The PDK used here is ASAP7 with modified .lib files: the timing, capacitance and power values were changed, while the .lef, .gds and wire RC files are unchanged. All results below are for the modified .lib, and differ from what the original PDK gives.

[config.mk]
export PLATFORM = asap7
export DESIGN_NAME = montgomery_mult_serial
export DESIGN_NICKNAME = d
export VERILOG_FILES = /design/src/rtl/mont_pkg.sv /design/src/rtl/montgomery_mult_serial.sv
export SDC_FILE = /design/constraint.sdc
export NUM_CORES = 1
export LEC_CHECK = 0
export BC_NLDM_LIB_FILES = /design/modified/asap7sc7p5t_AO_RVT_FF_nldm_211120.lib /design/modified/asap7sc7p5t_INVBUF_RVT_FF_nldm_220122.lib /design/modified/asap7sc7p5t_OA_RVT_FF_nldm_211120.lib /design/modified/asap7sc7p5t_SIMPLE_RVT_FF_nldm_211120.lib /design/modified/asap7sc7p5t_SEQ_RVT_FF_nldm_220123.lib
export BUFFER_PORTS_ARGS = -buffer_cell BUFx4_ASAP7_75t_R
export CAP_MARGIN = 20
export CORE_MARGIN = 2
export CORE_UTILIZATION = 50
export CORNER = BC
export CTS_CLUSTER_SIZE = 10
export DETAILED_ROUTE_END_ITERATION = 8
export PLACE_DENSITY_LB_ADDON = 0.2
export SKIP_LAST_GASP = 1
export SYNTH_ARGS = -nofsm -noshare
export SYNTH_HDL_FRONTEND = slang
export SYNTH_SLANG_ARGS = --single-unit
[constraint.sdc]
# times in ps, capacitances in fF
create_clock -name clk -period 395 [get_ports clk]
set_input_delay 79 -clock clk [delete_from_list [all_inputs] [get_ports clk]]
set_output_delay 79 -clock clk [all_outputs]
set_load 2 [all_outputs]
[src/rtl/mont_pkg.sv]
// Shared types and the single Montgomery iteration step for montgomery_mult_serial.
// The step function works at a fixed maximum width; callers zero-extend and slice.
package mont_pkg;

    typedef enum logic [1:0] {
        IDLE    = 2'd0,
        CALC    = 2'd1,
        CORRECT = 2'd2,
        DONE    = 2'd3
    } mont_mult_state_t;

    localparam int MONT_MAX_W = 64;

    // One radix-2 iteration: add y when the x bit is set, make the sum even by
    // adding m if needed, then halve. Two headroom bits keep A + y + m from overflowing.
    function automatic logic [MONT_MAX_W+1:0] mont_step(
        input logic [MONT_MAX_W+1:0] a,
        input logic                  xbit,
        input logic [MONT_MAX_W-1:0] y,
        input logic [MONT_MAX_W-1:0] m
    );
        logic [MONT_MAX_W+1:0] s;
        s = a + (xbit ? {2'b00, y} : '0);
        if (s[0]) begin
            s = s + {2'b00, m};
        end
        return s >> 1;
    endfunction

endpackage

[src/rtl/montgomery_mult_serial.sv]
// Bit-serial radix-2 Montgomery multiplier: x*y*2^-W mod m, one iteration per clock,
// done W+1 cycles after the start edge. Optional operand checking under MONT_MULT_CHECK_EN.
import mont_pkg::*;

module montgomery_mult_serial #(
    parameter int WORD_WIDTH = 32
) (
    input  logic                  clk,
    input  logic                  reset,
    input  logic                  enable,
    output logic                  done,
    input  logic [WORD_WIDTH-1:0] m,
    input  logic [WORD_WIDTH-1:0] x,
    input  logic [WORD_WIDTH-1:0] y,
    input  logic [WORD_WIDTH:0]   R,
`ifdef MONT_MULT_CHECK_EN
    output logic                  operand_err,
`endif
    output logic [WORD_WIDTH-1:0] mult_result
);

    localparam int W  = WORD_WIDTH;
    localparam int CW = $clog2(WORD_WIDTH);
    localparam int SW = MONT_MAX_W + 2;

    mont_mult_state_t state_q, state_d;
    logic [CW-1:0]    cnt_q, cnt_d;
    logic [W+1:0]     a_q, a_d;
    logic [W-1:0]     xr_q, xr_d;
    logic [W-1:0]     yr_q, yr_d;
    logic [W-1:0]     mr_q, mr_d;
    logic [W-1:0]     mult_result_q, mult_result_d;
    logic             operand_err_q, operand_err_d;

    logic [SW-1:0]    step_full;
    logic [W+1:0]     a_sub;
    logic             bad_operands;
    logic             unused_bits;

`ifdef MONT_MULT_CHECK_EN
    assign bad_operands = ~m[0] || (x >= m) || (y >= m) || (R != {1'b1, {W{1'b0}}});
    assign unused_bits  = ^{step_full[SW-1:W+2], a_sub[W+1:W]};
    assign operand_err  = operand_err_q;
`else
    assign bad_operands = 1'b0;
    assign unused_bits  = ^{R, step_full[SW-1:W+2], a_sub[W+1:W], operand_err_q};
`endif

    assign done        = (state_q == DONE);
    assign mult_result = mult_result_q;

    always_comb begin
        state_d       = state_q;
        cnt_d         = cnt_q;
        a_d           = a_q;
        xr_d          = xr_q;
        yr_d          = yr_q;
        mr_d          = mr_q;
        mult_result_d = mult_result_q;
        operand_err_d = operand_err_q;

        step_full = mont_step(SW'(a_q), xr_q[cnt_q], MONT_MAX_W'(yr_q), MONT_MAX_W'(mr_q));
        a_sub     = a_q - {2'b00, mr_q};

        case (state_q)
            IDLE: begin
                if (enable) begin
                    xr_d          = x;
                    yr_d          = y;
                    mr_d          = m;
                    a_d           = '0;
                    cnt_d         = '0;
                    operand_err_d = 1'b0;
                    state_d       = CALC;
                    // Rejected operands bypass CALC; A stays 0 so CORRECT yields 0.
                    if (bad_operands) begin
                        operand_err_d = 1'b1;
                        mult_result_d = '0;
                        state_d       = CORRECT;
                    end
                end
            end
            CALC: begin
                a_d = step_full[W+1:0];
                if (cnt_q == CW'(W - 1)) begin
                    state_d = CORRECT;
                end else begin
                    cnt_d = cnt_q + 1'b1;
                end
            end
            CORRECT: begin
                mult_result_d = (a_q >= {2'b00, mr_q}) ? a_sub[W-1:0] : a_q[W-1:0];
                state_d       = DONE;
            end
            DONE: begin
                if (!enable) begin
                    state_d = IDLE;
                end
            end
            default: state_d = IDLE;
        endcase
    end

    always_ff @(posedge clk) begin
        if (reset) begin
            state_q       <= IDLE;
            cnt_q         <= '0;
            a_q           <= '0;
            xr_q          <= '0;
            yr_q          <= '0;
            mr_q          <= '0;
            mult_result_q <= '0;
            operand_err_q <= 1'b0;
        end else begin
            state_q       <= state_d;
            cnt_q         <= cnt_d;
            a_q           <= a_d;
            xr_q          <= xr_d;
            yr_q          <= yr_d;
            mr_q          <= mr_d;
            mult_result_q <= mult_result_d;
            operand_err_q <= operand_err_d;
        end
    end

endmodule

[asap7_excerpts/config.mk]
# From asap7/config.mk (excerpt)
# The design's config.mk overrides what is set with ?=.
export DONT_USE_CELLS          = *x1p*_ASAP7* *xp*_ASAP7*
export DONT_USE_CELLS          += SDF* ICG*
export PLACE_DENSITY ?= 0.60
export MIN_ROUTING_LAYER       ?= M2
export MIN_CLK_ROUTING_LAYER   ?= M4
export MAX_ROUTING_LAYER       ?= M7
[asap7_excerpts/tech.lef]
# From asap7/lef/asap7_tech_1x_201209.lef (excerpt)
LAYER M1
  TYPE ROUTING ;
  DIRECTION VERTICAL ;
  PITCH 0.036 ;
  WIDTH 0.018 ;
END M1
LAYER M2
  TYPE ROUTING ;
  DIRECTION HORIZONTAL ;
  WIDTH 0.018 ;
  PITCH 0.045 0.036 ;
END M2
LAYER M3
  TYPE ROUTING ;
  DIRECTION VERTICAL ;
  PITCH 0.036 ;
  WIDTH 0.018 ;
END M3
LAYER M4
  TYPE ROUTING ;
  DIRECTION HORIZONTAL ;
  PITCH 0.048 ;
  WIDTH 0.024 ;
END M4
LAYER M5
  TYPE ROUTING ;
  DIRECTION VERTICAL ;
  PITCH 0.048 ;
  WIDTH 0.024 ;
END M5
LAYER M6
  TYPE ROUTING ;
  DIRECTION HORIZONTAL ;
  PITCH 0.064 ;
  WIDTH 0.032 ;
END M6
LAYER M7
  TYPE ROUTING ;
  DIRECTION VERTICAL ;
  PITCH 0.064 ;
  WIDTH 0.032 ;
  TYPE ROUTING ;
  DIRECTION VERTICAL ;
END M7
# From asap7/lef/asap7sc7p5t_28_R_1x_220121a.lef (excerpt)
SITE asap7sc7p5t
  CLASS CORE ;
  SIZE 0.054 BY 0.270 ;
END asap7sc7p5t
[asap7_excerpts/setRC.tcl]
# From asap7/setRC.tcl (excerpt)
# kohm/um and fF/um, for estimates until the routed wires are extracted.
set_layer_rc -layer M2 -resistance 4.62311E-02 -capacitance 1.84542E-01
set_layer_rc -layer M3 -resistance 3.63251E-02 -capacitance 1.53955E-01
set_layer_rc -layer M4 -resistance 2.03083E-02 -capacitance 1.89434E-01
set_layer_rc -layer M5 -resistance 1.93005E-02 -capacitance 1.71593E-01
set_layer_rc -layer M6 -resistance 1.18619E-02 -capacitance 1.76146E-01
set_layer_rc -layer M7 -resistance 1.25311E-02 -capacitance 1.47030E-01
set_wire_rc -signal -resistance 3.23151E-02 -capacitance 1.73323E-01
set_wire_rc -clock -resistance 5.13971E-02 -capacitance 1.44549E-01
[asap7_excerpts/modified/cells.lib]
/* Modified .lib (not the original ASAP7 values) */
/* Excerpt of the modified library that the flow read. It holds, for a selection of cell families,
   the type with the most total area after synthesis (run 1). Some cells of the worst setup path
   after layout (run 1) are included. Some of that path's arcs have their delay table, with only the
   index points near the path's slews and loads. Of an arc's conditions, only those that set its
   delay on the path are kept. The other tables are samples, cut to their first index points. All
   files have the units and conditions of the first. Other cells, attributes and tables are omitted.
   */
/* /design/modified/asap7sc7p5t_AO_RVT_FF_nldm_211120.lib (modified) */
library (asap7sc7p5t_AO_RVT_FF_nldm_211120) {
  delay_model : table_lookup;
  capacitive_load_unit (1,ff);
  leakage_power_unit : "1pW";
  time_unit : "1ps";
  voltage_unit : "1V";
  input_threshold_pct_fall : 50;
  input_threshold_pct_rise : 50;
  nom_voltage : 0.77;
  output_threshold_pct_fall : 50;
  output_threshold_pct_rise : 50;
  slew_lower_threshold_pct_fall : 10;
  slew_lower_threshold_pct_rise : 10;
  slew_upper_threshold_pct_fall : 90;
  slew_upper_threshold_pct_rise : 90;
  lu_table_template (delay_template_7x7_x1) {
    variable_1 : input_net_transition;
    variable_2 : total_output_net_capacitance;
  }
  cell (AO21x1_ASAP7_75t_R) {
    area : 0.08748;
    leakage_power () {
      value : 102.519;
    }
    pin (Y) {
      direction : output;
      function : "(A1 * A2) + (B)";
      max_capacitance : 46.08;
    }
    pin (A1) {
      direction : input;
      capacitance : 0.576607;
    }
    pin (A2) {
      direction : input;
      capacitance : 0.589781;
    }
    pin (B) {
      direction : input;
      capacitance : 0.590051;
    }
  }
  cell (AO32x1_ASAP7_75t_R) {
    area : 0.11664;
    pin (Y) {
      direction : output;
      function : "(A1 * A2 * A3) + (B1 * B2)";
      max_capacitance : 46.08;
      timing () {
        related_pin : "A3";
        timing_sense : positive_unate;
        timing_type : combinational;
        when : "(A1 * A2 * B1 * !B2)";
        cell_fall (delay_template_7x7_x1) {
          index_1 ("5, 10");
          index_2 ("0.72, 1.44");
          values ( \
            "13.3029, 14.8099", \
            "14.0213, 15.5316" \
          );
        }
      }
    }
    pin (A1) {
      direction : input;
      capacitance : 0.517018;
    }
    pin (A2) {
      direction : input;
      capacitance : 0.436855;
    }
    pin (A3) {
      direction : input;
      capacitance : 0.481227;
    }
    pin (B1) {
      direction : input;
      capacitance : 0.451895;
    }
    pin (B2) {
      direction : input;
      capacitance : 0.412073;
    }
  }
}
/* /design/modified/asap7sc7p5t_INVBUF_RVT_FF_nldm_220122.lib (modified) */
library (asap7sc7p5t_INVBUF_RVT_FF_nldm_211120) {
  lu_table_template (delay_template_7x7_x1) {
    variable_1 : input_net_transition;
    variable_2 : total_output_net_capacitance;
  }
  power_lut_template (power_template_7x7_x1) {
    variable_1 : input_transition_time;
    variable_2 : total_output_net_capacitance;
  }
  cell (BUFx2_ASAP7_75t_R) {
    area : 0.0729;
    leakage_power () {
      value : 102.635;
    }
    pin (Y) {
      direction : output;
      function : "A";
      max_capacitance : 92.16;
      internal_power () {
        related_pin : "A";
        rise_power (power_template_7x7_x1) {
          index_1 ("5, 10, 20");
          index_2 ("1.44, 2.88, 5.76");
          values ( \
            "0.37401, 0.391078, 0.409193", \
            "0.362815, 0.377677, 0.394922", \
            "0.353309, 0.363693, 0.372931" \
          );
        }
      }
    }
    pin (A) {
      direction : input;
      capacitance : 0.490486;
    }
  }
  cell (BUFx6f_ASAP7_75t_R) {
    area : 0.1458;
    pin (Y) {
      direction : output;
      function : "A";
      max_capacitance : 184.32;
      timing () {
        related_pin : "A";
        timing_sense : positive_unate;
        timing_type : combinational;
        cell_rise (delay_template_7x7_x1) {
          index_1 ("10, 20");
          index_2 ("23.04, 46.08, 92.16");
          values ( \
            "12.2852, 17.9147, 29.1744", \
            "13.6892, 19.3303, 30.5346" \
          );
        }
      }
    }
    pin (A) {
      direction : input;
      capacitance : 1.13319;
    }
  }
  cell (INVx1_ASAP7_75t_R) {
    area : 0.04374;
    leakage_power () {
      value : 22.5052;
    }
    pin (Y) {
      direction : output;
      function : "!A";
      max_capacitance : 46.08;
      timing () {
        related_pin : "A";
        timing_sense : negative_unate;
        timing_type : combinational;
        cell_rise (delay_template_7x7_x1) {
          index_1 ("5, 10, 20");
          index_2 ("0.72, 1.44");
          values ( \
            "2.62551, 3.62383", \
            "3.37267, 4.47393", \
            "4.43003, 5.89285" \
          );
        }
      }
    }
    pin (A) {
      direction : input;
      capacitance : 0.731576;
    }
  }
}
/* /design/modified/asap7sc7p5t_OA_RVT_FF_nldm_211120.lib (modified) */
library (asap7sc7p5t_OA_RVT_FF_nldm_211120) {
  lu_table_template (delay_template_7x7_x1) {
    variable_1 : input_net_transition;
    variable_2 : total_output_net_capacitance;
  }
  cell (OA211x2_ASAP7_75t_R) {
    area : 0.11664;
    leakage_power () {
      value : 83.5012;
    }
    pin (Y) {
      direction : output;
      function : "(A1 * B * C) + (A2 * B * C)";
      max_capacitance : 92.16;
      timing () {
        related_pin : "C";
        timing_sense : positive_unate;
        timing_type : combinational;
        when : "(A1 * A2 * B)";
        cell_fall (delay_template_7x7_x1) {
          index_1 ("5, 10");
          index_2 ("1.44, 2.88");
          values ( \
            "17.9148, 19.8317", \
            "18.9226, 20.8483" \
          );
        }
      }
    }
    pin (A1) {
      direction : input;
      capacitance : 0.459991;
    }
    pin (A2) {
      direction : input;
      capacitance : 0.484856;
    }
    pin (B) {
      direction : input;
      capacitance : 0.371464;
    }
    pin (C) {
      direction : input;
      capacitance : 0.380172;
    }
  }
}
/* /design/modified/asap7sc7p5t_SIMPLE_RVT_FF_nldm_211120.lib (modified) */
library (asap7sc7p5t_SIMPLE_RVT_FF_nldm_250407) {
  lu_table_template (delay_template_7x7) {
    variable_1 : input_net_transition;
    variable_2 : total_output_net_capacitance;
  }
  power_lut_template (power_template_7x7) {
    variable_1 : input_transition_time;
    variable_2 : total_output_net_capacitance;
  }
  cell (AND2x2_ASAP7_75t_R) {
    area : 0.08748;
    cell_leakage_power : 77.6811;
    leakage_power () {
      value : 77.6811;
    }
    pin (Y) {
      direction : output;
      function : "(A * B)";
      max_capacitance : 92.16;
      timing () {
        related_pin : "A";
        timing_sense : positive_unate;
        timing_type : combinational;
        cell_rise (delay_template_7x7) {
          index_1 ("5, 10");
          index_2 ("1.44, 2.88, 5.76");
          values ( \
            "7.1833, 8.4133, 10.535", \
            "7.66277, 8.89159, 11.0105" \
          );
        }
      }
    }
    pin (A) {
      direction : input;
      capacitance : 0.689943;
    }
    pin (B) {
      direction : input;
      capacitance : 0.703953;
    }
  }
  cell (MAJx2_ASAP7_75t_R) {
    area : 0.13122;
    cell_leakage_power : 113.849;
    leakage_power () {
      value : 113.849;
    }
    pin (Y) {
      direction : output;
      function : "(A * B) + (A * C) + (B * C)";
      max_capacitance : 92.16;
      timing () {
        related_pin : "A";
        timing_sense : positive_unate;
        timing_type : combinational;
        cell_rise (delay_template_7x7) {
          index_1 ("5, 10");
          index_2 ("1.44, 2.88");
          values ( \
            "15.0712, 17.4029", \
            "16.3811, 18.7092" \
          );
        }
      }
    }
    pin (A) {
      direction : input;
      capacitance : 0.66669;
    }
    pin (B) {
      direction : input;
      capacitance : 1.26321;
    }
    pin (C) {
      direction : input;
      capacitance : 1.08783;
    }
  }
  cell (NAND2x1_ASAP7_75t_R) {
    area : 0.08748;
    cell_leakage_power : 48.195;
    leakage_power () {
      value : 48.195;
    }
    pin (Y) {
      direction : output;
      function : "(!A) + (!B)";
      max_capacitance : 46.08;
      timing () {
        related_pin : "B";
        timing_sense : negative_unate;
        timing_type : combinational;
        cell_fall (delay_template_7x7) {
          index_1 ("5, 10, 20");
          index_2 ("0.72, 1.44");
          values ( \
            "4.41927, 5.75039", \
            "5.4067, 7.00076", \
            "6.54803, 8.66404" \
          );
        }
      }
    }
    pin (A) {
      direction : input;
      capacitance : 0.852394;
    }
    pin (B) {
      direction : input;
      capacitance : 0.853634;
    }
  }
  cell (NOR2x1_ASAP7_75t_R) {
    area : 0.08748;
    cell_leakage_power : 54.13;
    leakage_power () {
      value : 54.13;
    }
    pin (Y) {
      direction : output;
      function : "(!A * !B)";
      max_capacitance : 46.08;
      timing () {
        related_pin : "A";
        timing_sense : negative_unate;
        timing_type : combinational;
        cell_rise (delay_template_7x7) {
          index_1 ("5, 10");
          index_2 ("0.72, 1.44, 2.88");
          values ( \
            "3.36357, 4.30004, 6.13166", \
            "3.96774, 4.9341, 6.77489" \
          );
        }
      }
    }
    pin (A) {
      direction : input;
      capacitance : 1.26375;
    }
    pin (B) {
      direction : input;
      capacitance : 1.28086;
    }
  }
  cell (OR2x2_ASAP7_75t_R) {
    area : 0.08748;
    cell_leakage_power : 80.0993;
    leakage_power () {
      value : 80.0993;
    }
    pin (Y) {
      direction : output;
      function : "(A) + (B)";
      max_capacitance : 92.16;
    }
    pin (A) {
      direction : input;
      capacitance : 0.551154;
    }
    pin (B) {
      direction : input;
      capacitance : 0.54916;
    }
  }
  cell (OR3x1_ASAP7_75t_R) {
    area : 0.08748;
    pin (Y) {
      direction : output;
      function : "(A) + (B) + (C)";
      max_capacitance : 46.08;
      timing () {
        related_pin : "A";
        timing_sense : positive_unate;
        timing_type : combinational;
        cell_fall (delay_template_7x7) {
          index_1 ("5, 10, 20");
          index_2 ("1.44, 2.88");
          values ( \
            "18.3015, 22.0868", \
            "19.389, 23.1801", \
            "21.9222, 25.7134" \
          );
        }
      }
    }
    pin (A) {
      direction : input;
      capacitance : 0.627547;
    }
    pin (B) {
      direction : input;
      capacitance : 0.58866;
    }
    pin (C) {
      direction : input;
      capacitance : 0.620417;
    }
  }
  cell (XNOR2x2_ASAP7_75t_R) {
    area : 0.16038;
    cell_leakage_power : 125.036;
    leakage_power () {
      value : 125.036;
    }
    pin (Y) {
      direction : output;
      function : "(A * B) + (!A * !B)";
      max_capacitance : 92.16;
      timing () {
        related_pin : "A";
        timing_sense : non_unate;
        timing_type : combinational;
        cell_rise (delay_template_7x7) {
          index_1 ("5, 10, 20");
          index_2 ("1.44, 2.88, 5.76");
          values ( \
            "10.9897, 12.1914, 14.349", \
            "11.6021, 12.8067, 14.962", \
            "12.6738, 13.8769, 16.0378" \
          );
        }
      }
      internal_power () {
        related_pin : "B";
        rise_power (power_template_7x7) {
          index_1 ("5, 10, 20");
          index_2 ("1.44, 2.88, 5.76");
          values ( \
            "1.64001, 1.66589, 1.68786", \
            "1.62435, 1.64868, 1.67199", \
            "1.61485, 1.63967, 1.66319" \
          );
        }
      }
    }
    pin (A) {
      direction : input;
      capacitance : 1.14717;
    }
    pin (B) {
      direction : input;
      capacitance : 1.0752;
    }
  }
}
/* /design/modified/asap7sc7p5t_SEQ_RVT_FF_nldm_220123.lib (modified) */
library (asap7sc7p5t_SEQ_RVT_FF_nldm_220123) {
  lu_table_template (delay_template_7x7) {
    variable_1 : input_net_transition;
    variable_2 : total_output_net_capacitance;
  }
  power_lut_template (passive_power_template_7x1) {
    variable_1 : input_transition_time;
  }
  cell (DFFHQNx1_ASAP7_75t_R) {
    area : 0.2916;
    leakage_power () {
      value : 143.163;
    }
    pin (QN) {
      direction : output;
      function : "IQN";
      max_capacitance : 46.08;
      timing () {
        related_pin : "CLK";
        timing_sense : non_unate;
        timing_type : rising_edge;
        cell_rise (delay_template_7x7) {
          index_1 ("5, 10");
          index_2 ("1.44, 2.88");
          values ( \
            "19.2848, 22.1171", \
            "20.082, 22.9175" \
          );
        }
      }
    }
    pin (CLK) {
      direction : input;
      capacitance : 0.50113;
      internal_power () {
        when : "(!D * !QN)";
        fall_power (passive_power_template_7x1) {
          index_1 ("5, 10");
          values ( \
            "1.10221, 1.09331" \
          );
        }
      }
    }
    pin (D) {
      direction : input;
      capacitance : 0.596496;
    }
    ff (IQN,IQNN) {
      clocked_on : "CLK";
      next_state : "!D";
    }
  }
}
Results with the modified .lib:
**The excerpt's cells in the synthesized netlist (run 1)**

Instances and area:

| cell type | number | total area (µm²) |
|---|---|---|
| DFFHQNx1 | 169 | 49.280 |
| XNOR2x2 | 147 | 23.576 |
| BUFx2 | 258 | 18.808 |
| OA211x2 | 144 | 16.796 |
| NAND2x1 | 128 | 11.197 |
| OR2x2 | 120 | 10.498 |
| AO21x1 | 112 | 9.798 |
| AND2x2 | 110 | 9.623 |
| MAJx2 | 72 | 9.448 |
| OR3x1 | 98 | 8.573 |
| NOR2x1 | 90 | 7.873 |
| INVx1 | 158 | 6.911 |
| AO32x1 | 18 | 2.100 |
| BUFx6f | 4 | 0.583 |
| other types (35) | 496 | 67.462 |
| all cells | 2124 | 252.526 |

**Slew, load and delay along the final worst setup path (run 1)**

Loads are pin plus wire capacitance. Wire resistance can move a delay away from a plain table lookup.

- Path type: register to register
- Launch clock arrival: 37.0 ps

Arc by arc:

| cell type | timing arc | transitions | wire delay to the input (ps) | slew at the input (ps) | output load (fF) | arc delay (ps) |
|---|---|---|---|---|---|---|
| DFFHQNx1 | CLK -> QN | rise -> rise | 0.0 | 6.8 | 1.81 | 20.2 |
| BUFx3 | A -> Y | rise -> rise | 0.1 | 10.3 | 5.63 | 9.3 |
| NAND2x1 | B -> Y | rise -> fall | 0.4 | 8.1 | 0.50 | 4.6 |
| OA211x2 | C -> Y | fall -> fall | 0.0 | 5.2 | 0.70 | 17.0 |
| OR3x1 | C -> Y | fall -> fall | 0.1 | 6.1 | 1.58 | 20.4 |
| AOI221x1 | A1 -> Y | fall -> rise | 0.1 | 11.6 | 1.89 | 9.8 |
| BUFx6f | A -> Y | rise -> rise | 0.2 | 15.5 | 36.18 | 8.8 |
| OR3x1 | B -> Y | rise -> rise | 23.2 | 75.7 | 3.39 | 24.1 |
| NAND2x1 | A -> Y | rise -> fall | 0.2 | 21.0 | 5.24 | 15.5 |
| OR5x1 | D -> Y | fall -> fall | 0.4 | 24.5 | 2.32 | 36.0 |
| AO22x1 | B1 -> Y | fall -> fall | 0.1 | 18.1 | 8.60 | 24.9 |
| AO21x1 | A1 -> Y | fall -> fall | 1.2 | 30.3 | 2.76 | 16.1 |
| OR3x1 | A -> Y | fall -> fall | 0.2 | 10.8 | 2.14 | 21.3 |
| OR5x1 | B -> Y | fall -> fall | 0.3 | 14.2 | 1.12 | 27.7 |
| OA221x2 | B2 -> Y | fall -> fall | 0.1 | 12.0 | 3.45 | 18.4 |
| AO21x2 | A2 -> Y | fall -> fall | 1.1 | 11.1 | 4.37 | 13.5 |
| NAND2x2 | A -> Y | fall -> rise | 1.1 | 10.8 | 4.65 | 11.9 |
| AOI21x1 | A1 -> Y | rise -> fall | 0.9 | 17.5 | 1.97 | 7.4 |
| OR4x1 | D -> Y | fall -> fall | 0.1 | 9.5 | 1.61 | 26.3 |
| AO21x1 | A2 -> Y | fall -> fall | 0.1 | 13.1 | 0.75 | 9.6 |
| AO32x1 | A3 -> Y | fall -> fall | 0.1 | 4.5 | 0.76 | 13.3 |

- Arrival: 423.4 ps
- Required time: 430.0 ps
- Path slack: 6.7 ps

Results with the modified .lib:
==> results of run 1 <==
[sequential cells by signal, indices dropped and copies added, names as in the netlist]
signal       flops
a_q             34
xr_q            32
cnt_q            5
mr_q            32
yr_q            32
state_q          2
mult_result     32
[cell type report]
type	count	area, µm²	share of cell area (%)
multi-input cells	1530	176.1	67.47
inverters	158	6.911	2.648
flip-flops and latches	169	49.28	18.89
well taps	164	4.782	1.833
repair buffers	159	16.17	6.197
clock inverters	13	2.231	0.8549
clock buffers	19	5.511	2.112
[cells in the final DEF (no fill, tap or decap), drive strengths merged, types with 69 or more instances in the layout]
master,instances
BUF,178
DFFHQN,169
INV,167
XNOR2,148
OA211,144
NAND2,130
OR2,120
AO21,113
AND2,110
OR3,99
NOR2,90
MAJ,72
AND3,69
[how the worst min path moves through the flow]
stage | end | slack, ps | cells after the start
2_1_floorplan | mult_result[10] | 17 | 1
3_3_place_gp | mult_result[9] | 18 | 1
3_5_place_dp | mult_result[10] | 18 | 1
4_1_cts | mult_result[25] | 18 | 1
5_1_grt | mult_result[30] | 18 | 1
6_report | mult_result[19] | 18 | 1
[per-stage QoR]
stage | setup WS (ps) | instances | util [%] | cell area [µm²] | hold slack (ps)
final | 6.675 | 2212 | 52.59 | 260.9 | 18.11
after detailed placement | 18.98 | 2180 | 51.03 | 253.2 | 18.06
after global placement | 19.25 | 2180 | 51.03 | 253.2 | 18.05
after global routing | 1.963 | 2212 | 52.59 | 260.9 | 18.42
after CTS | 7.053 | 2212 | 52.59 | 260.9 | 18.20
after floorplan | 1.920 | 2124 | - | 252.6 | 17.49
[power by group]
part	internal [mW]	switching, mW	total, mW
logic	0.683	0.516	1.20
clock network	0.689	0.321	1.01
registers	1.14	0.0967	1.24
total	2.51	0.934	3.45
[metal layers]
metal / up-vias / track usage, % / wire, µm / share of wire [%]
M1: 7176 / - / - / -
M2: 10620 / 25.88 / 2555 / 39
M3: 1200 / 21.85 / 3142 / 48
M4: 165 / 3.153 / 684 / 10
M5: 0 / 2.615 / 194 / 3.0
M6: 0 / 0 / 0 / 0
M7: - / 0 / 0 / 0
[critical path, cell delays in order, from the launching register on]
cell	delay [ps]
DFFHQNx1	20
BUFx3	9
NAND2x1	5
OA211x2	17
OR3x1	20
AOI221x1	10
BUFx6f	9
OR3x1	24
NAND2x1	16
OR5x1	36
AO22x1	25
AO21x1	16
OR3x1	21
OR5x1	28
OA221x2	18
AO21x2	14
NAND2x2	12
AOI21x1	7
OR4x1	26
AO21x1	10
AO32x1	13
[kinds of logic after synthesis]
| family | count (synthesis) | synth area share [%] |
|---|---|---|
| flops | 169 | 19.52 |
| buf+inv | 425 | 10.80 |
| simple gates | 742 | 27.27 |
| xor+xnor | 177 | 11.25 |
| compound gates | 534 | 27.03 |
| fa+ha+maj | 77 | 4.145 |
==> metrics list, run 1 <==
* Fraction of registers with async set/reset: 0%
- Yosys instantiated no cell more often than BUFx2.
- CTS Buf Count: 17
* Distinct cell type count after synthesis: 49
* Ratio of routed vias to standard cells: 8.660
- Unrepaired setup endpoints after global routing: no
* Cell types occupying the most area after synthesis: DFFHQNx1 20%, XNOR2x2 9.3%, BUFx2 7.4%
* Final Hold Violating Endpoints: 0
* Static leakage: 169.8 nW
- Number of H-tree branching levels: 4
- The die covers 700.8 µm².
- During I/O placement, the number of pins put on the boundary was 165.
* Sequential-to-total area share from yosys stat: 19.52%
* Origin of the critical flop-to-flop path: cnt_q[0]
- Mean instance size in the synthesized netlist: 0.1189 µm²
- IR Drop Worst-Case VDD: 5.551 mV
- In this run the register-to-register setup slack is 7 ps.
* Post-synth top area cell: DFFHQNx1
- Post-CTS repair timing setup buffer count: 0
* Number of violations reported at the end of detailed-routing iteration 0: 510
* Post-CTS Hold Buffers: 0
* Category of the critical setup timing path: flop to flop
* Final weighted congestion in routability-driven placement: 0.6173
- Setup violations remaining at the end of the flow were counted as 0.
- Power after layout: 3.448 mW
* Worst rel slew slack: 52.88%
- P&R area growth vs syn: 3.331%
- Number of storage elements in the synthesis netlist: 169
* Post-route antenna net violation count: 0
* R2R Path End: a_q[32]
* Library cell used as clock root buffer: BUFx8
- Outcome: finished clean
- Global Route Usage Sum: 11.01%
- Clock tree from TritonCTS: done
- After detailed routing, the average wire length per cell comes to 2.973 µm.
- In this run the power density over the cells is 13220 mW/mm².
* Maximum fanout encountered on the critical timing path: 38
* Fraction of layout cells with a size suffix above 1: 46.14%
- Pre-antenna DRT Iters: 4
- The total overflow left after global routing is 0.
- Clock insertion delay at the later pin of the skew report: 43 ps
* Die X: 26.47 µm
- Synth Net Count: 2261
- PortBufs: 131
* Synth Warn #: 1
- CP Launch Type: flop
- Data on the critical path is required at its endpoint by 430 ps.
* Row count: 82
- Type of the worst min-delay path: flop to flop
- Ranked by instance count, the synthesized netlist is headed by 258 x BUFx2, 169 x DFFHQNx1, 158 x INVx1.
* Routed vias: 19160
- Sum of net half-perimeters after detailed placement: 4.992 mm
- For this run, design rule violations remaining after detail routing come to 0.
- HP Start: mult_result[19]
- Measured along the y axis, the die boundary spans 26.47 µm.
- The first global-routing pass estimated 9.680 mm of wire.
* Clk buf depth: 2
* Number of maximum-capacitance constraint violations: 0
- The floorplan step defined a core boundary enclosing 496.2 µm².
- 0 antenna diodes ended up in the layout.
* Number of max-slew violations in the final report: 0
- Among all flip-flop cells after synthesis, the most frequent one is DFFHQNx1.
* Tcrit/Tclk final: 98.31%
* Vias in the first global route: 16850
- After clock tree synthesis, the clock-pin slew on the worst setup and hold paths is 7 ps.
* Clock sink count: 169
- Upper clock frequency limit: 2575 MHz
* Total Nets Final: 2172
- In this run the biggest area consumer among cell types represents 19.52% of the synthesized area.
* Routed wire length: 6.576 mm
- The number of gates resized after CTS was 0.
- Start point of the critical path: cnt_q[0]
- Largest net degree at the start of global routing: 52
- After filler insertion, the fill cell instance count of the layout stands at 2603.
- STA classifies the critical path endpoint as a flop.
* Data arrival time of the worst path: 423 ps
* Clock period minus worst slack: 388.3 ps
- Initial cell density of the core: 50.90%
- Clk_skew: 14.68 ps
- Post-Synthesis Cell Area: 252.5 µm²
* Number of cells traversed by the worst register-to-register path: 20
- The most critical setup path has its endpoint at a_q[32].
- Summed over all failing endpoints, the final setup total negative slack is 0 ps.
- At the pin with the least slew margin, the transition time is 150.8 ps.
- Counting every instance in the synthesized netlist gives 2124.
Power figures use the tool's default switching activity.
==> inputs of run 2 (changes only) <==
Settings changed: PLACE_DENSITY set to 0.84, PLACE_DENSITY_LB_ADDON 0.2 to unset.
Results with the modified .lib:
==> run 2 against run 1 <==
Effect of this change: the run now ends with setup timing unresolved; global-route usage fell by 0.47 points; clock power barely moved; die area did not move; hold slack barely moved; clock skew fell by 0.44 ps; register-to-register slack got worse by 8 ps; total power rose by 0.41%; sequential cell count did not move; via count rose by 2.9%; critical path depth did not move; final area rose by 0.26%; wire length fell by 3.5%; critical endpoint is now a_q[28]; largest power group unchanged.
==> metrics list, run 2 (synthesized netlist as in run 1, its figures left out) <==
- The flow ran to the end, but the final reports show violations.
* Violated checks: setup timing
- Worst-Margin Slew: 148.3 ps (-2.539 ps)
- Total overflow reported by the global router: 0 (unchanged)
- Largest net degree at the start of global routing: 66 (+27%)
* Fillcell total: 2312 (-11%)
* Clock tree from TritonCTS: done
- Most frequent standard cell in the layout excluding fill and tap cells: DFFHQNx1
* Highest-count cells in the layout ignoring fill and taps: 169 x DFFHQNx1, 158 x INVx1, 147 x XNOR2x2
- First-pass GRT wire length: 9.489 mm (-2.0%)
- Cell-by-cell listing of the critical path: BUFx6f > NAND2x1 > OA211x2 > OR3x1 > AOI221x1 > BUFx6f > OR3x1 > NAND2x1 > OR5x1 > AO22x2 > AO21x1 > OR5x1 > OR4x1 > OAI22x1 > AO221x1 > AO21x1 > AO21x1 > NAND3x1 > AOI211x1 > OA31x2
- P&R area growth vs syn: 3.597%
* Instance count after placement with tap cells included: 2176 (-0.18%)
- Mean routed wirelength per cell: 2.873 µm (-3.4%)
- The tree is rooted in a BUFx8.
* Vias in the first global route: 17170 (+1.9%)
- The die height is 26.47 µm (unchanged).
- The chip width was 26.47 µm (unchanged).
- The number of vias in the routed layout was 19710 (+2.9%).
* R2R Path End: a_q[28]
- Final Hold Violating Endpoints: 0 (unchanged)
* Slack of the critical path: -1.127 ps (-7.802 ps)
- Number of maximum-capacitance constraint violations: 0 (unchanged)
- Clock transition at path regs: 9 ps (+2 ps)
- STA classifies the critical path startpoint as a flop.
- Ratio of routed vias to standard cells: 8.919 (+3.0%)
* Power density over the cells: 13240 mW/mm² (+0.15%)
- The area enclosed by the die boundary came to 700.8 µm² (unchanged).
- The total global routing track utilization came to 10.55% (-0.47 points).
* Most common cell on crit path: AO21x1
- The number of placed I/O pins came to 165 (unchanged).
- Slowest-stage cell, CP: OR5x1
* Number of H-tree branching levels: 4 (unchanged)
* Number of max-slew violations in the final report: 0 (unchanged)
* CTS Buf Count: 17 (unchanged)
- Pre-antenna DRT Iters: 4 (unchanged)
* Worst hold path stage count: 1 (unchanged)
* Fin area: 261.6 µm² (+0.26%)
- The clock latency on the worst-skew pair is 41 ps (-2 ps).
* Final instance count without filler cells: 2210 (-0.090%)
* Routed wire length: 6.349 mm (-3.5%)
- Final weighted congestion in routability-driven placement: 0.6586 (+6.7%)
* Number of violations reported at the end of detailed-routing iteration 0: 488 (-4.3%)
* Data arrival time of the worst path: 419 ps (-4 ps)
- Fraction of layout cells with a size suffix above 1: 46.19% (about the same)
- The final-layout setup total negative slack is -1.127 ps (-1.127 ps).
* Unrepaired setup endpoints after global routing: yes
* Post-route antenna net violation count: 0 (unchanged)
- The starting utilization of the core area was 50.90% (unchanged).
* Clk_skew: 14.24 ps (-0.4399 ps)
- Clock period minus worst slack: 396.1 ps (+7.802 ps)
- Crit path capture type: flop
- Maximum fanout encountered on the critical timing path: 38 (unchanged)
* Type of the worst min-delay path: flop to flop
- Top reg by flops: a_q
* Total Nets Final: 2170 (-0.092%)
- Worst rel slew slack: 53.67% (+0.79 points)
- The data required time of the critical path came to 418 ps (-12 ps).
- Post-route DRC violation count: 0 (unchanged)
- The final-report setup violation count came to 1 (+1).
- Row count: 82 (unchanged)
- PortBufs: 131 (unchanged)
- The number of cell instances on the worst register-to-register path came to 20 (unchanged).
- The flop-to-flop setup slack came to -1 ps (-8 ps).
* Static leakage: 169.9 nW (about the same)
- Worst min-delay path endpoint: mult_result[24]
* Origin of the critical flop-to-flop path: cnt_q[0]
* Worst Hold Margin: 18.15 ps (+0.03860 ps)
- In this run the most critical hold path is launched from mult_result[24].
- Post-detailed-placement cell area: 252.9 µm² (-0.11%)
- The antenna cell count came to 0 (unchanged).
- The worst-case clock buffer depth was 2 (unchanged).
* Category of the critical setup timing path: flop to flop
- Delay of the slowest cell on the worst path: 37 ps (about the same)
* Core Box Area: 496.2 µm² (unchanged)
- Max FFs per register: 34 (unchanged)
* Tcrit/Tclk final: 100.3% (+2.0 points)
- Clock sink count: 169 (unchanged)
* IR Drop Worst-Case VDD: 6.754 mV (+22%)
- Pre-CTS worst setup slack: 6.033 ps (-12.95 ps)
* Sum of net half-perimeters after detailed placement: 4.808 mm (-3.7%)
- The highest clock rate is 2524 MHz (-2.0%).
[run 2: changes by cell type in the layout (fill, tap and decap cells not counted), moves of 2 or more]
cell	change
BUFx3	-3
BUFx4	-2
CKINVDCx6p67	+3
INVx3	+2
INVx4	-3
[run 2: metrics by stage]
step           power [mW]  util, %
3_5_place_dp        2.441    50.97
3_3_place_gp        2.429    50.97
6_report            3.463    52.73
5_1_grt             3.516    52.73
2_1_floorplan       2.402        -
4_1_cts             3.448    52.70
[run 2: worst max-delay path by stage]
stage	end	cells past startpoint	from	slack, ps
floorplan	a_q[32]	29	cnt_q[0]	2
global placement	a_q[28]	24	cnt_q[0]	9
detailed placement	a_q[28]	24	cnt_q[0]	6
CTS	a_q[32]	20	cnt_q[0]	9
global route	a_q[32]	20	cnt_q[0]	-2
finish	a_q[28]	20	cnt_q[0]	-1
[run 2: per-layer routing]
metal / track usage [%] / routed length [µm]
M6: 0.01735 / 3
M7: 0.1195 / 8
M2: 23.60 / 2185
M3: 21.35 / 3061
M4: 3.526 / 887
M5: 2.655 / 203
[run 2: critical path: cells and delay by family (launching register included)]
kind,cells,cell delay [ps]
compound gates,10,146
buf+inv,2,18
flops,1,19
simple gates,8,165
[run 2: final cells by class]
cell class                 instances  area, µm²  area share (%)
multi-input combinational       1530      176.1           67.31
sequential                       169      49.28           18.84
timing repair buffer             157      16.05           6.136
inverter                         158      6.911           2.642
clock buffer                      18      5.424           2.073
tap                              164      4.782           1.828
clock inverter                    14      3.076           1.176
[run 2: timing repair]
item | CTS | global route
pin swaps | 1 | 4
setup buffers | 1 | 1
endpoints found under the setup margin | 2 | 7
hold buffers | 0 | 0
gates resized for setup | 0 | 2
[run 2: report_power, final]
| part | internal, mW | total, mW | switching (mW) | leakage, nW |
|---|---|---|---|---|
| Clock | 0.685 | 1.02 | 0.335 | 7.39 |
| Sequential | 1.14 | 1.24 | 0.0974 | 26.1 |
| Combinational | 0.687 | 1.20 | 0.516 | 136 |
==> inputs of run 3 (changes only) <==
Settings changed: CORE_UTILIZATION 50 to 40, GPL_TIMING_DRIVEN set to 0, PLACE_DENSITY 0.84 to 0.72.
Results with the modified .lib:
==> run 3 against run 2 <==
Effect of this change: the flow now finishes without violations; critical path type unchanged; largest power group is now combinational logic; critical path depth up 8; die area up 21%; final area up 7.7%.
==> metrics list, run 3 (synthesized netlist as in run 1, its figures left out) <==
* PortBufs: 130 (-0.76%)
- The final-report setup violation count came to 0 (-1).
- The final critical delay including setup and external delays was 394.9 ps (-1.244 ps).
- The number of cell instances on the worst register-to-register path was 28 (+40%).
- Delay of the slowest cell on the worst path: 20 ps (-16 ps)
- The wire length of the first global-routing pass came to 10.85 mm (+14%).
- Top reg by flops: a_q
* Max FFs per register: 34 (unchanged)
- The instance count along the most critical hold path came to 1 (unchanged).
- The clock latency on the worst-skew pair came to 35 ps (-6 ps).
- Setup TNS: 0 ps (+1.127 ps)
- The data required time of the critical path came to 423 ps (+5 ps).
- Clock sink count: 169 (unchanged)
* Amount of wire on M3 after detailed routing: 3.662 mm (+20%)
* R2R Path End: a_q[29]
- The post-CTS clock slew at the launch and capture registers of the worst setup and hold paths was 10 ps (about the same).
- Post-CTS Hold Buffers: 0 (unchanged)
* Mean routed wirelength per cell: 3.023 µm (+5.2%)
- The endpoint arrival time on the critical path was 423 ps (+3 ps).
- The area of the core is 622.4 µm² (+25%).
- The total congestion overflow after global routing is 0 (unchanged).
* Unrepaired setup endpoints after global routing: no
- CP Launch Type: flop
- Type of the worst min-delay path: flop to flop
- The final cycle utilization of the critical path is 99.97% (-0.31 points).
* Crit path capture type: flop
* Start point of the critical path: cnt_q[0]
* Worst min-delay path endpoint: mult_result[9]
* Initial cell density of the core: 40.57% (-10 points)
- Final instance count without filler cells: 2487 (+13%)
* Ratio of routed vias to standard cells: 8.448 (-5.3%)
- The final layout net count was 2427 (+12%).
* Category of the critical setup timing path: flop to flop
- The number of buffers added by the clock tree synthesis step came to 17 (unchanged).
- Die ar.: 848.3 µm² (+21%)
- The placer congestion estimate was 0.6438 (-2.2%).
- Number of violations reported at the end of detailed-routing iteration 0: 416 (-15%)
- The tree is rooted in a BUFx8.
- The highest clock rate came to 2532 MHz (+0.31%).
- In this run the critical register-to-register path is launched from cnt_q[0].
- Antenna diode count: 0 (unchanged)
* Number of ports placed on the die boundary: 165 (unchanged)
- Highest-count cells in the layout ignoring fill and taps: 247 x BUFx2, 169 x DFFHQNx1, 157 x INVx1
- DR WL M4: 992 µm (+12%)
- The number of instances in the placed design was 2438 (+12%).
- The maximum level of the CTS H-tree is 4 (unchanged).
- Pre-CTS worst setup slack: -55.42 ps (-61.45 ps)
- The HPWL after detailed placement came to 6.052 mm (+26%).
- TritonCTS built the clock tree.
- The power density of the placed cells came to 13020 mW/mm² (-1.6%).
- The share of final-layout standard cells stronger than drive strength 1 was 52.37% (+6.2 points).
* Outcome: finished clean
* Die X: 29.13 µm (+10%)
- Routed wire length: 7.518 mm (+18%)
- The total count of max-transition violations in the final report is 0 (unchanged).
- P&R area growth vs syn: 11.56%
- Row count: 92 (+12%)
* Worst rel slew slack: 86.18% (+33 points)
* Clk_skew: 6.601 ps (-7.641 ps)
* Reg-to-reg setup timing slack: 0.1 ps (about the same)
- The largest voltage drop on the vdd net is 5.254 mV (-22%).
* Static leakage: 191.3 nW (+13%)
- The largest fanout of any net on the critical path is 28 (-26%).
* Vias in the first global route: 18210 (+6.1%)
* Global Route Usage Sum: 10.32% (-0.23 points)
- Slowest-stage cell, CP: DFFHQNx1
- Pre-antenna DRT Iters: 4 (unchanged)
* Slack of the critical path: 0.1164 ps (+1.244 ps)
* Largest net degree at the start of global routing: 29 (-56%)
- Wire length the detailed router placed on M2: 2.624 mm (+20%)
* Fin area: 281.7 µm² (+7.7%)
- The die height is 29.13 µm (+10%).
- The library cell used most frequently in the layout, excluding fill and tap cells, is BUFx2.
- Routed vias: 21010 (+6.6%)
- Final Hold Violating Endpoints: 0 (unchanged)
- The number of routed nets with antenna violations was 0 (unchanged).
- The total DRC errors in the routed layout was 0 (unchanged).
- The transition at the pin with the smallest max-transition slack is 44.22 ps (-104.0 ps).
- The instance area after placement was 271.2 µm² (+7.2%).
* Number of maximum-capacitance constraint violations: 0 (unchanged)
- Clk buf depth: 2 (unchanged)
- The worst hold path begins at mult_result[9].
-- run 3: how the worst max path moves through the flow --
| stage | endpoint | slack [ps] |
|---|---|---|
| 2_1_floorplan | a_q[32] | 2 |
| 3_3_place_gp | a_q[28] | -54 |
| 3_5_place_dp | a_q[28] | -55 |
| 4_1_cts | a_q[32] | 1 |
| 5_1_grt | a_q[29] | 0.2 |
| 6_report | a_q[29] | 0.1 |
-- run 3: where the power goes --
group          switching [mW]  leakage [nW]  internal [mW]
Clock                   0.337          7.29          0.669
Combinational           0.618           158          0.853
Sequential             0.0491          26.1           1.14
-- run 3: final cells by class --
class / count / area, µm²
clock buffer: 17 / 5.307
tap: 184 / 5.365
buffer: 261 / 20.46
multi-input combinational: 1530 / 176.3
fill: 2982 / 340.7
inverter: 158 / 6.926
sequential: 169 / 49.28
clock inverter: 15 / 2.843
timing repair buffer: 153 / 15.28
-- run 3: what timing repair did --
| item | CTS | global route |
|---|---|---|
| setup buffers | 14 | 8 |
| cloned | 0 | 1 |
| pin swaps | 24 | 24 |
| endpoints found under the hold margin | 0 | 0 |
| resized for setup | 14 | 19 |
| setup endpoints to repair | 26 | 13 |
-- run 3: per-layer routing --
layer / GRT usage [%] / vias up / part of all wire, %
M4: 3.330 / 199 / 13
M3: 21.11 / 1655 / 49
M2: 23.08 / 11470 / 35
M7: 0 / - / 0
M6: 0 / 0 / 0
M1: - / 7688 / -
M5: 2.459 / 0 / 3.2
-- run 3: metrics by stage --
step / power [mW] / util (%) / hold WS, ps
floorplan: 2.402 / - / 17.49
global placement: 2.626 / 43.58 / 18.10
detailed placement: 2.635 / 43.58 / 18.14
CTS: 3.647 / 45.06 / 18.20
global route: 3.729 / 45.26 / 18.72
finish: 3.669 / 45.26 / 18.16
-- run 3: critical path: cells and delay by family, from the launching register on --
| family | cells | cell delay (ps) |
|---|---|---|
| AND/OR/NAND/NOR | 7 | 75 |
| AO/OA/AOI/OAI | 6 | 84 |
| buffers and inverters | 8 | 67 |
| XOR/XNOR | 2 | 26 |
| adder cells (fa/ha/maj) | 5 | 93 |
| flip-flops | 1 | 20 |
